**config.mk**
```make
export PLATFORM = ihp-sg13g2
export DESIGN_NAME = arm_seq_ctrl_flat
export DESIGN_NICKNAME = d
export VERILOG_FILES = /design/src/rtl/arm_seq_ctrl_pkg.sv /design/src/rtl/arm_seq_ctrl_if.sv /design/src/rtl/arm_fetch_timer.sv /design/src/rtl/arm_seq_ctrl.sv /design/src/flat_wrapper.sv
export SDC_FILE = /design/constraint.sdc
export NUM_CORES = 1
export LEC_CHECK = 0
export ABC_AREA = 1
export BUFFER_PORTS_ARGS = -buffer_cell sg13g2_buf_2
export CAP_MARGIN = 20
export CORE_ASPECT_RATIO = 1.2
export CORE_MARGIN = 20
export CORE_UTILIZATION = 45
export CTS_BUF_LIST = sg13g2_buf_8
export DETAILED_ROUTE_END_ITERATION = 10
export HOLD_SLACK_MARGIN = 0.03
export PLACE_DENSITY = 0.74
export SYNTH_ARGS = -nofsm -noshare
export SYNTH_HDL_FRONTEND = slang
export SYNTH_SLANG_ARGS = --single-unit
```
**constraint.sdc**
```tcl
create_clock -name clk -period 4.3 [get_ports clk]
set_input_delay 0.645 -clock clk [delete_from_list [all_inputs] [get_ports clk]]
set_output_delay 0.645 -clock clk [all_outputs]
set_load 0.1 [all_outputs]
```
**src/rtl/arm_seq_ctrl_pkg.sv**
```systemverilog
// Shared definitions for the ARM sequencer: state encoding, PC stepping and alignment.
package arm_seq_ctrl_pkg;

  localparam int unsigned XLEN  = 32;
  localparam int unsigned TMR_W = 8;

  localparam logic [XLEN-1:0] PC_STEP    = 32'd4;
  localparam logic [XLEN-1:0] ALIGN_MASK = 32'hFFFF_FFFC;

  typedef enum logic [2:0] {
    ST_FETCH  = 3'd0,
    ST_DECODE = 3'd1,
    ST_EXEC   = 3'd2,
    ST_HALT   = 3'd3,
    ST_FAULT  = 3'd4
  } seq_state_e;

  function automatic logic [XLEN-1:0] word_align(input logic [XLEN-1:0] addr);
    return addr & ALIGN_MASK;
  endfunction

endpackage

```
**src/rtl/arm_seq_ctrl_if.sv**
```systemverilog
// Instruction-memory fetch handshake between the sequencer (master) and memory (slave).
interface arm_seq_ctrl_if;

  logic        imem_req;
  logic [31:0] imem_addr;
  logic        imem_ack;
  logic [31:0] imem_rdata;

  modport master (output imem_req, output imem_addr, input imem_ack, input imem_rdata);
  modport slave  (input imem_req, input imem_addr, output imem_ack, output imem_rdata);

endinterface

```
**src/rtl/arm_fetch_timer.sv**
```systemverilog
// Loadable up-counter; last_c flags the count one below LIMIT so the next enabled tick reaches it.
module arm_fetch_timer
  import arm_seq_ctrl_pkg::*;
#(
  parameter int unsigned LIMIT = 16
) (
  input  logic             clk,
  input  logic             rst,
  input  logic             load,
  input  logic [TMR_W-1:0] load_val,
  input  logic             en,
  output logic             last_c
);

  logic [TMR_W-1:0] cnt;

  always_ff @(posedge clk or posedge rst) begin
    if (rst) begin
      cnt <= '0;
    end else if (load) begin
      cnt <= load_val;
    end else if (en) begin
      cnt <= cnt + TMR_W'(1);
    end
  end

  assign last_c = (cnt == TMR_W'(LIMIT - 1));

endmodule

```
**src/rtl/arm_seq_ctrl.sv**
```systemverilog
// Multi-cycle FETCH/DECODE/EXEC sequencer: owns the PC, the fetch handshake and retire counting,
// and gates arm_decode write enables by the condition check.
module arm_seq_ctrl
  import arm_seq_ctrl_pkg::*;
#(
  parameter logic [XLEN-1:0] RESET_PC      = 32'h0000_0000,
  parameter int unsigned     FETCH_TIMEOUT = 16
) (
  input  logic             clk,
  input  logic             rst,
  arm_seq_ctrl_if.master   imem,
  output logic [XLEN-1:0]  inst,
  input  logic             cond_pass,
  input  logic             dec_rd_we,
  input  logic             dec_pc_we,
  input  logic             dec_cpsr_we,
  input  logic [XLEN-1:0]  dec_pc_in,
  output logic             rd_we,
  output logic             cpsr_we,
  output logic [XLEN-1:0]  pc,
  input  logic             halt,
  output logic             halted,
  output logic             fault,
  output logic [XLEN-1:0]  retire_cnt
);

  seq_state_e state, state_d;
  logic       tmr_load, tmr_en, tmr_last_c;
  logic       take_branch_c;

  arm_fetch_timer #(.LIMIT(FETCH_TIMEOUT)) u_timer (
    .clk      (clk),
    .rst      (rst),
    .load     (tmr_load),
    .load_val ('0),
    .en       (tmr_en),
    .last_c   (tmr_last_c)
  );

  always_ff @(posedge clk or posedge rst) begin
    if (rst) state <= ST_FETCH;
    else     state <= state_d;
  end

  // Next state, timer control and the EXEC-only write-enable gating.
  always_comb begin
    state_d       = state;
    tmr_load      = 1'b0;
    tmr_en        = 1'b0;
    rd_we         = 1'b0;
    cpsr_we       = 1'b0;
    take_branch_c = 1'b0;
    case (state)
      ST_FETCH: begin
        if (imem.imem_ack) begin
          tmr_load = 1'b1;
          state_d  = ST_DECODE;
        end else begin
          tmr_en = 1'b1;
          if (tmr_last_c) state_d = ST_FAULT;
        end
      end
      ST_DECODE: state_d = ST_EXEC;
      ST_EXEC: begin
        rd_we         = dec_rd_we & cond_pass;
        cpsr_we       = dec_cpsr_we & cond_pass;
        take_branch_c = dec_pc_we & cond_pass;
        state_d       = halt ? ST_HALT : ST_FETCH;
      end
      ST_HALT:  if (!halt) state_d = ST_FETCH;
      ST_FAULT: state_d = ST_FAULT;
      default:  state_d = ST_FAULT;
    endcase
  end

  // Status flags and the request follow the state being entered, so they are clean registers.
  always_ff @(posedge clk or posedge rst) begin
    if (rst) begin
      imem.imem_req <= 1'b0;
      halted        <= 1'b0;
      fault         <= 1'b0;
      inst          <= '0;
      pc            <= RESET_PC;
      retire_cnt    <= '0;
    end else begin
      imem.imem_req <= (state_d == ST_FETCH);
      halted        <= (state_d == ST_HALT);
      fault         <= (state_d == ST_FAULT);
      if (state == ST_FETCH && imem.imem_ack) inst <= imem.imem_rdata;
      if (state == ST_EXEC) begin
        retire_cnt <= retire_cnt + XLEN'(1);
        pc         <= take_branch_c ? word_align(dec_pc_in) : pc + PC_STEP;
      end
    end
  end

  assign imem.imem_addr = pc;

endmodule

```
**src/flat_wrapper.sv**
```systemverilog
// flat-port wrapper written by rule: the top's interface ports become plain ports
module arm_seq_ctrl_flat import arm_seq_ctrl_pkg::*;
#(
  parameter logic [XLEN-1:0] RESET_PC      = 32'h0000_0000,
  parameter int unsigned     FETCH_TIMEOUT = 16
)
  (clk, rst, inst, cond_pass, dec_rd_we, dec_pc_we, dec_cpsr_we, dec_pc_in, rd_we, cpsr_we, pc, halt, halted, fault, retire_cnt, imem_imem_req, imem_imem_addr, imem_imem_ack, imem_imem_rdata);
  arm_seq_ctrl_if imem_i ();
  input  logic clk;
  input  logic rst;
  output logic [XLEN-1:0] inst;
  input  logic cond_pass;
  input  logic dec_rd_we;
  input  logic dec_pc_we;
  input  logic dec_cpsr_we;
  input  logic [XLEN-1:0] dec_pc_in;
  output logic rd_we;
  output logic cpsr_we;
  output logic [XLEN-1:0] pc;
  input  logic halt;
  output logic halted;
  output logic fault;
  output logic [XLEN-1:0] retire_cnt;
  output wire logic [$bits(imem_i.imem_req)-1:0] imem_imem_req;
  output wire logic [$bits(imem_i.imem_addr)-1:0] imem_imem_addr;
  input wire logic [$bits(imem_i.imem_ack)-1:0] imem_imem_ack;
  input wire logic [$bits(imem_i.imem_rdata)-1:0] imem_imem_rdata;
  assign imem_imem_req = imem_i.imem_req;
  assign imem_imem_addr = imem_i.imem_addr;
  assign imem_i.imem_ack = imem_imem_ack;
  assign imem_i.imem_rdata = imem_imem_rdata;
  arm_seq_ctrl #(.RESET_PC(RESET_PC), .FETCH_TIMEOUT(FETCH_TIMEOUT)) u_core (.clk(clk), .rst(rst), .imem(imem_i), .inst(inst), .cond_pass(cond_pass), .dec_rd_we(dec_rd_we), .dec_pc_we(dec_pc_we), .dec_cpsr_we(dec_cpsr_we), .dec_pc_in(dec_pc_in), .rd_we(rd_we), .cpsr_we(cpsr_we), .pc(pc), .halt(halt), .halted(halted), .fault(fault), .retire_cnt(retire_cnt));
endmodule
```
==> results of run 1 <==
[layer usage]
layer   vias to the layer above  global-route usage (%)  share of wire (%)
Metal5                        -                       0                  0
Metal4                        0                       0               0.81
Metal3                       30                    13.4                 49
Metal2                     1876                    18.7                 50
Metal1                     2209                       -                  -
[layout make-up]
| class | instances | share of cell area (%) |
|---|---|---|
| inverters | 57 | 2.76 |
| clock inverters | 5 | 0.241 |
| flip-flops and latches | 107 | 46.4 |
| clock buffers | 17 | 3.55 |
| multi-input cells | 316 | 28.4 |
| repair buffers | 237 | 18.4 |
| tie cells | 4 | 0.257 |
[Yosys cell counts, types with 5 or more instances]
cell and number:
buf_1 49, a21oi_1 43, nor2_1 27, nor2b_1 14, xor2_1 12, dfrbpq_1 107
nor3_2 5, nor3_1 20, mux2_1 32, o21ai_1 35, nand3_1 20, xnor2_1 12
nand4_1 7, a22oi_1 5, and2_1 5, inv_1 56, nand2_1 63
[critical path: cells and delay by family (launching register included)]
| kind | cells | cell delay (ns) |
|---|---|---|
| and+or+nand+nor | 11 | 2.14 |
| DFF | 1 | 0.24 |
| AOI/OAI and AO/OA | 2 | 0.20 |
[kinds of logic (layout without fill, tap and decap cells)]
logic type	after synthesis	count (layout)	share of synthesized area (%)
and+or+nand+nor	177	177	16.6
buffers and inverters	109	316	8.02
DFF	107	107	57.0
AOI/OAI and AO/OA	83	83	8.28
muxes	32	32	6.31
xor gates and xnor gates	24	24	3.79
other	1	4	0.0789
[stage by stage]
stage	hold slack [ns]	util (%)	instances	power [W]	cell area (sq um)
after floorplan	0.262	-	536	0.00142	9220
after detailed placement	0.274	55.3	721	0.00146	10900
after global routing	0.300	57.5	743	0.00203	11300
after CTS	0.286	57.5	743	0.00199	11300
final	0.283	57.5	743	0.00198	11300
after global placement	0.270	55.3	721	0.00146	10900
[worst min path at each step]
stage                                                    to  slack [ns]  cells after the start
after floorplan           u_core.u_timer.cnt[7]$_DFFE_PP0P_        0.26                      1
after global placement    u_core.retire_cnt[31]$_DFFE_PP0P_        0.27                      1
after detailed placement  u_core.retire_cnt[31]$_DFFE_PP0P_        0.27                      1
after CTS                 u_core.retire_cnt[31]$_DFFE_PP0P_        0.29                      1
after global routing      u_core.retire_cnt[31]$_DFFE_PP0P_        0.30                      1
final                     u_core.retire_cnt[31]$_DFFE_PP0P_        0.28                      1
[power breakdown]
| group | total (W) | switching (W) | internal (W) |
|---|---|---|---|
| logic | 0.000118 | 0.0000846 | 0.0000338 |
| registers | 0.00133 | 0.00000552 | 0.00132 |
| clock network | 0.000530 | 0.000238 | 0.000292 |
[registers in the layout (all words and copies together) (netlist names)]
name                   count
u_core.inst               32
u_core.imem.imem_addr     30
u_core.state               2
u_core.fault               1
u_core.halted              1
u_core.imem.imem_req       1
u_core.u_timer.cnt         8
u_core.retire_cnt         32
==> results.cfg, run 1 <==
[sta]
setup_slack_ns = 1.60
setup_tns_ns = 0
drv_fanout = 1
post-route-period-util_pct = 62.7
grt_setup_unrepaired = false
setup_viol = 0
finalClockSkew_ns = 0.00643
min_period_ns = 2.70
timing.fmax_mhz = 371
slew_headroom_pct = 88.8
slew_viol_final = 0
worst-slew-pin-transition_ns = 0.282
hold_viol_final = 0

[placement]
gp_congestion = 0.603
dp_hpwl_um = 16300
dp_slack_ns = 1.63
io_buffers = 198

[route]
vias = 4115
metal4_length_um = 161
drtAntennaViolNets = 0
drtPass1Iterations = 4
drc = 0
drtIter0Drc = 155
drt-metal2-wl_um = 9990
vias_per_cell = 5.54
wl_metal3_um = 9700
drt_wl_total_um = 19900
wire_per_inst_um = 26.7

[logic_synthesis]
synth_warnings = 1
synth_area_per_cell_sq_um = 17.3
synth_area_leaders = dfrbpq_1, mux2_1, nand2_1
synth-seq-cells = 107
synth_cell_types = 26
yosysTopAreaCellShare_pct = 57.0
synthFlopType = dfrbpq_1
seq_area_frac_synth_pct = 57.0
syn_area_sq_um = 9200
netlist_instances = 533
synth_top_cell_by_area = dfrbpq_1

[clocking]
htreeDepth = 4
clkTransAtPathRegs_ns = 0.03
cts_tree = done
clockRootBuffer = buf_8
cts_setup_buffers = 0
cts.sinks = 107
cts-hold-fix-buffers = 0
clockBufferDepth = 2
cts_resized = 0
cts_made_buffers = 17
clock_latency_ns = 0.23

[finish]
multi_input_area_sq_um = 3220
nets = 812
areaGrowthSynthToFinish_pct = 22.9
fillers = 1042
seqCellArea_sq_um = 5240
layout_commonest_cell = buf_2
diodes = 0
final_cell_mix = buf_2, dfrbpq_1, nand2_1, inv_1, a21oi_1
drive_above_1_share_pct = 30.4

[worst_hold_path]
hold_path_class = register to register
min-delay-start = u_core.retire_cnt[31]$_DFFE_PP0P_

[global_routing]
antenna_found_initial = 0
grt_use_total_pct = 7.91
grt_pass1_vias = 4325
gr-total-overflow = 0
grt_start_max_net_pins = 17
grt_first_pass_wirelength_um = 30000

[outcome]
status = complete, but fails checks
violations = fanout limit

[setup_path]
critPathCaptureType = register
slowest_stage = nand4_1
crit_path_start_kind = register
cp_max_fo = 6
r2r_cells = 13
crit_chain = nand2_2 -> nor2_2 -> nand4_1 -> nor3_2 -> nand4_1 -> nor3_2 -> nand4_1 -> nor3_2 -> nand4_1 -> nor3_2 -> a21oi_1 -> nand3b_1 -> a21oi_1
startpoint = u_core.imem.imem_addr[2]$_DFFE_PP0P_
r2r_end = u_core.imem.imem_addr[28]$_DFFE_PP0P_
cp.required_ns = 4.40
crit_path_end = u_core.imem.imem_addr[28]$_DFFE_PP0P_
crit_type = register to register
critPathArrivalTime_ns = 2.80
critPathMaxStageDelay_ns = 0.29
r2r_start = u_core.imem.imem_addr[2]$_DFFE_PP0P_
reg2reg_slack_ns = 1.60

[floorplan]
core_area_sq_um = 19700
fp.dieH_um = 197
die_w_um = 171
nWellTaps = 0
initial_utilization_pct = 46.8
die_area_sq_um = 33500
ioPinCount = 205
fp-row-count = 40

[power]
power_density_nw_per_um2 = 175
power.leakage_nw = 597
irDropWorstVdd_v = 0.00208

[flow_run]
maxCapViolations = 0
No activity file was read; power rests on OpenSTA's default activity.
==> inputs of run 2 (changes only) <==
--- a/config.mk
+++ b/config.mk
@@ -5,7 +5,7 @@
 export SDC_FILE = /design/constraint.sdc
 export NUM_CORES = 1
 export LEC_CHECK = 0
-export ABC_AREA = 1
+export ABC_AREA = 0
 export BUFFER_PORTS_ARGS = -buffer_cell sg13g2_buf_2
 export CAP_MARGIN = 20
 export CORE_ASPECT_RATIO = 1.2
@@ -14,7 +14,7 @@
 export CTS_BUF_LIST = sg13g2_buf_8
 export DETAILED_ROUTE_END_ITERATION = 10
 export HOLD_SLACK_MARGIN = 0.03
-export PLACE_DENSITY = 0.74
+export PLACE_DENSITY = 0.73
 export SYNTH_ARGS = -nofsm -noshare
 export SYNTH_HDL_FRONTEND = slang
 export SYNTH_SLANG_ARGS = --single-unit
==> constraint.sdc (replaced) <==
create_clock -name clk -period 2.75 [get_ports clk]
set_input_delay 0.4125 -clock clk [delete_from_list [all_inputs] [get_ports clk]]
set_output_delay 0.4125 -clock clk [all_outputs]
set_load 0.1 [all_outputs]
==> results.cfg, run 2 <==
[sta]
drv_fanout = 1
slew_headroom_pct = 84.7
setup_tns_ns = 0
timing.fmax_mhz = 620
setup_viol = 0
post-route-period-util_pct = 58.7
min_period_ns = 1.61
slew_viol_final = 0
hold_viol_final = 0
grt_setup_unrepaired = false
worst-slew-pin-transition_ns = 0.383
finalClockSkew_ns = 0.00302

[setup_path]
critPathCaptureType = register
crit_type = register to register
cp.required_ns = 2.84
r2r_start = u_core.imem.imem_addr[2]$_DFFE_PP0P_
crit_path_start_kind = register
critPathArrivalTime_ns = 1.70
r2r_end = u_core.imem.imem_addr[21]$_DFFE_PP0P_
r2r_cells = 5
cp_max_fo = 8
reg2reg_slack_ns = 1.14
startpoint = u_core.imem.imem_addr[2]$_DFFE_PP0P_
crit_path_end = u_core.imem.imem_addr[21]$_DFFE_PP0P_

[clocking]
cts.sinks = 107
cts_made_buffers = 17
clock_latency_ns = 0.23
clkTransAtPathRegs_ns = 0.03
cts_setup_buffers = 0
clockBufferDepth = 2
clockRootBuffer = buf_8
cts_tree = done
htreeDepth = 4
cts-hold-fix-buffers = 0
cts_resized = 0

[route]
drtPass1Iterations = 4
drt_wl_total_um = 22000
wire_per_inst_um = 29.7
drtIter0Drc = 286
drtAntennaViolNets = 0
vias = 4511
vias_per_cell = 6.09
drc = 0

[power]
irDropWorstVdd_v = 0.00932
power.leakage_nw = 635
power_density_nw_per_um2 = 631

[outcome]
status = complete, but fails checks
violations = fanout limit

[logic_synthesis]
synthFlopType = dfrbpq_1
synth_warnings = 1
synth.most_common_cell = dfrbpq_1
synth_area_leaders = dfrbpq_1, mux2_1, buf_1
seq_area_frac_synth_pct = 54.2
synth_top_cells_by_count = dfrbpq_1, buf_1, o21ai_1
synth_cell_types = 31
synth-seq-cells = 107
synth_top_cell_by_area = dfrbpq_1
synth_area_per_cell_sq_um = 17.9
netlist_instances = 540
syn_area_sq_um = 9680
yosysTopAreaCellShare_pct = 54.2

[floorplan]
ioPinCount = 205
fp.dieH_um = 201
die_w_um = 174
nWellTaps = 0
fp-row-count = 41
initial_utilization_pct = 46.8
die_area_sq_um = 34900
core_area_sq_um = 20700

[finish]
fillers = 1084
areaGrowthSynthToFinish_pct = 21.5
nets = 810
final_cell_mix = buf_2, dfrbpq_1, buf_1, o21ai_1, nand2_1
finalNonFillerCells = 741
drive_above_1_share_pct = 30.0
layout_commonest_cell = buf_2
diodes = 0

[placement]
gp_congestion = 0.627
dp_cells = 719
dp_hpwl_um = 17900
io_buffers = 198

[global_routing]
grt_use_total_pct = 8.49
grt_first_pass_wirelength_um = 33200
grt_pass1_vias = 4621
grt_start_max_net_pins = 17
gr-total-overflow = 0
antenna_found_initial = 0

[worst_hold_path]
whs_path_depth = 1
hold_path_class = register to register

[flow_run]
maxCapViolations = 0
## run 2: changes by cell type after synthesis, sizes merged, moves of 11 or more
cell / previous run / this run
inv: 57 / 13
nand2: 67 / 33
a21oi: 43 / 21
buf: 52 / 69
xnor2: 12 / 27
and4: 0 / 14
nor2b: 14 / 0
a221oi: 0 / 11
and2: 5 / 16
## run 2: power by group
group          internal (W)  switching [W]
logic              0.000715        0.00280
clock network      0.000456       0.000366
registers           0.00279       0.000297
## run 2: worst max-delay path: stages (launching register included)
cell and delay (ns):
dfrbpq_1 0.26, and3_1 0.25, nand4_1 0.34, nor2_1 0.31, a221oi_1 0.15, nor4_1 0.17
## run 2: worst min-delay path by stage
stage / from / end / slack, ns
after global routing: u_core.retire_cnt[27]$_DFFE_PP0P_ / u_core.retire_cnt[27]$_DFFE_PP0P_ / 0.30
after CTS: u_core.retire_cnt[31]$_DFFE_PP0P_ / u_core.retire_cnt[31]$_DFFE_PP0P_ / 0.29
final: u_core.retire_cnt[27]$_DFFE_PP0P_ / u_core.retire_cnt[27]$_DFFE_PP0P_ / 0.29
after floorplan: u_core.u_timer.cnt[2]$_DFFE_PP0P_ / u_core.u_timer.cnt[2]$_DFFE_PP0P_ / 0.28
after global placement: u_core.retire_cnt[31]$_DFFE_PP0P_ / u_core.retire_cnt[31]$_DFFE_PP0P_ / 0.28
after detailed placement: u_core.retire_cnt[31]$_DFFE_PP0P_ / u_core.retire_cnt[31]$_DFFE_PP0P_ / 0.28
## run 2: logic make-up (layout without fill, tap and decap cells)
logic type,count (synthesis),in the layout,share of synthesized area [%]
flip-flops,107,107,54.2
other,1,4,0.0750
AO/OA/AOI/OAI,89,89,9.34
AND/OR/NAND/NOR,195,195,19.3
multiplexers,32,32,6.00
XOR/XNOR,34,34,5.10
buffers and inverters,82,280,6.00
## run 2: metrics by stage
stage	hold WS, ns	cell area, sq um	utilization, %	total power [W]	worst slack [ns]
global placement	0.276	11300	54.8	0.00657	1.17
floorplan	0.283	9700	-	0.00592	0.291
global route	0.300	11800	56.9	0.00766	1.00
CTS	0.291	11800	56.9	0.00746	1.12
detailed placement	0.279	11300	54.8	0.00662	1.16
finish	0.288	11800	56.9	0.00742	1.14
## run 2: cell type report
type | instances | area [sq um] | share of cell area [%]
Sequential cell | 107 | 5240 | 44.6
Inverter | 13 | 70.8 | 0.602
Clock buffer | 17 | 401 | 3.41
Timing Repair Buffer | 245 | 2140 | 18.2
Multi-Input combinational cell | 350 | 3850 | 32.7
Clock inverter | 5 | 27.2 | 0.231
Tie cell | 4 | 29.0 | 0.247
## run 2: layer usage
layer   routed length [um]  part of all wire, %  GRT usage [%]  vias up
Metal5                   0                    0              0        -
Metal4                 658                  3.0          0.159        0
Metal3               10700                   48           13.7      108
Metal2               10700                   49           21.0     2057
Metal1                   -                    -              -     2346
==> inputs of run 3 (changes only) <==
==> constraint.sdc (replaced) <==
create_clock -name clk -period 1.55 [get_ports clk]
set_input_delay 0.2325 -clock clk [delete_from_list [all_inputs] [get_ports clk]]
set_output_delay 0.2325 -clock clk [all_outputs]
set_load 0.1 [all_outputs]
==> results.cfg, run 3 (synthesized netlist as in run 2, its figures left out) <==
[clocking]
cts.sinks = 107
cts_tree = done
cts_setup_buffers = 0
cts-hold-fix-buffers = 0
cts_made_buffers = 17
cts_resized = 0
htreeDepth = 4
clkTransAtPathRegs_ns = 0.03
clockBufferDepth = 2
clock_latency_ns = 0.23
clockRootBuffer = buf_8

[power]
p_sw_share_pct = 46.3
seqPwrFrac_pct = 41.4
p_sw_w = 0.00618
intPower_w = 0.00715
power_frac_comb_pct = 47.2
irDropWorstVdd_v = 0.00963
power_density_nw_per_um2 = 1110
clkPwrFrac_pct = 11.4
power.leakage_nw = 620
power_w = 0.0133

[setup_path]
cp.required_ns = 1.67
crit_chain = nand4_1 -> nor3_1 -> and4_1 -> buf_1 -> nand4_1 -> xnor2_1
critPathArrivalTime_ns = 1.53
reg2reg_slack_ns = 0.14
critPathMaxStageDelay_ns = 0.22
cpMostUsedCell = nand4_1
slowest_stage = dfrbpq_2
cp_max_fo = 8
crit_path_start_kind = register
crit_type = register to register
critPathCaptureType = register

[floorplan]
fp.dieH_um = 201
initial_utilization_pct = 46.8
die_w_um = 174
core_area_sq_um = 20700
fp-row-count = 41
die_area_sq_um = 34900
ioPinCount = 205
nWellTaps = 0

[placement]
gp_congestion = 0.640
io_buffers = 198
dp_slack_ns = 0.166
dp_hpwl_um = 18100

[route]
drtAntennaViolNets = 0
vias = 4707
drc = 0
drt_wl_total_um = 22400
vias_per_cell = 6.18
metal4_length_um = 512
drt-metal2-wl_um = 11300
drtPass1Iterations = 4
wl_metal3_um = 10600
drtIter0Drc = 256
wire_per_inst_um = 29.4

[sta]
grt_setup_unrepaired = false
hold_viol_final = 0
post-route-period-util_pct = 91.0
setup_tns_ns = 0
timing.fmax_mhz = 709
setup_viol = 0
finalClockSkew_ns = 0.00591
slew_viol_final = 0
setup_slack_ns = 0.139
min_period_ns = 1.41
slew_headroom_pct = 85.7
drv_fanout = 1
worst-slew-pin-transition_ns = 0.358

[outcome]
violations = fanout limit
status = complete, but fails checks

[finish]
nets = 821
layout_commonest_cell = buf_2
final_cell_mix = buf_2, dfrbpq_1, buf_1, o21ai_1, nand2_1
diodes = 0
drive_above_1_share_pct = 34.3
areaGrowthSynthToFinish_pct = 24.7

[global_routing]
grt_use_total_pct = 8.63
grt_first_pass_wirelength_um = 34100
grt_pass1_vias = 4820
antenna_found_initial = 0
gr-total-overflow = 0
grt_start_max_net_pins = 17

[worst_hold_path]
hold_path_class = primary input to register

[flow_run]
maxCapViolations = 0
[run 3: cell types whose count changed in the layout (fill, tap and decap cells not counted), moves of 2 or more]
cell,change
dfrbpq_2,+26
dfrbpq_1,-26
and3_1,-2
inv_1,+9
and3_2,+2
buf_16,+2
buf_4,+3
buf_2,+4
[run 3: metrics by stage]
| stage | utilization (%) | cells | instance area [sq um] | hold WS [ns] |
|---|---|---|---|---|
| 6_report | 58.3 | 762 | 12100 | 0.190 |
| 2_1_floorplan | - | 543 | 9750 | 0.283 |
| 3_5_place_dp | 56.0 | 730 | 11600 | 0.272 |
| 3_3_place_gp | 56.0 | 730 | 11600 | 0.272 |
| 4_1_cts | 58.3 | 762 | 12100 | 0.171 |
| 5_1_grt | 58.3 | 762 | 12100 | 0.167 |
[run 3: routing by layer]
layer   track usage (%)  part of all wire, %  up-vias
Metal5                0                    0        -
Metal4           0.0930                  2.3        0
Metal3             14.0                   47      102
Metal2             21.3                   50     2222
Metal1                -                    -     2383
[run 3: layout make-up]
type | instances | area (sq um)
timing repair buffer | 256 | 2340
clock inverter | 15 | 81.6
sequential | 107 | 5290
tie | 4 | 29.0
inverter | 13 | 72.6
clock buffer | 17 | 401
fill | 1078 | 8620
multi-input combinational | 350 | 3850
[run 3: path summary, 6_finish.rpt]
path,from,to,cells past startpoint
max,u_core.retire_cnt[7]$_DFFE_PP0P_,u_core.retire_cnt[21]$_DFFE_PP0P_,6
max reg2reg,u_core.retire_cnt[7]$_DFFE_PP0P_,u_core.retire_cnt[21]$_DFFE_PP0P_,6
max in group asynchronous,rst,u_core.imem.imem_addr[17]$_DFFE_PP0P_,4
min,imem_imem_rdata[22],u_core.inst[22]$_DFFE_PP0P_,2
min in group asynchronous,rst,u_core.inst[1]$_DFFE_PP0P_,3
min reg2reg,u_core.retire_cnt[31]$_DFFE_PP0P_,u_core.retire_cnt[31]$_DFFE_PP0P_,1
[run 3: power groups by stage]
| stage | registers (W) | logic (W) | clock network [W] |
|---|---|---|---|
| finish | 0.00552 | 0.00630 | 0.00152 |
| global route | 0.00562 | 0.00656 | 0.00165 |
| CTS | 0.00552 | 0.00634 | 0.00155 |
| detailed placement | 0.00556 | 0.00633 | 0 |
| global placement | 0.00550 | 0.00628 | 0 |
| floorplan | 0.00818 | 0.00236 | 0 |
[run 3: worst max-delay path: cells and delay by family (launching register included)]
kind / cells / cell delay (ns)
XOR/XNOR: 1 / 0.12
buffers and inverters: 1 / 0.17
flip-flops: 1 / 0.22
AND/OR/NAND/NOR: 4 / 0.79
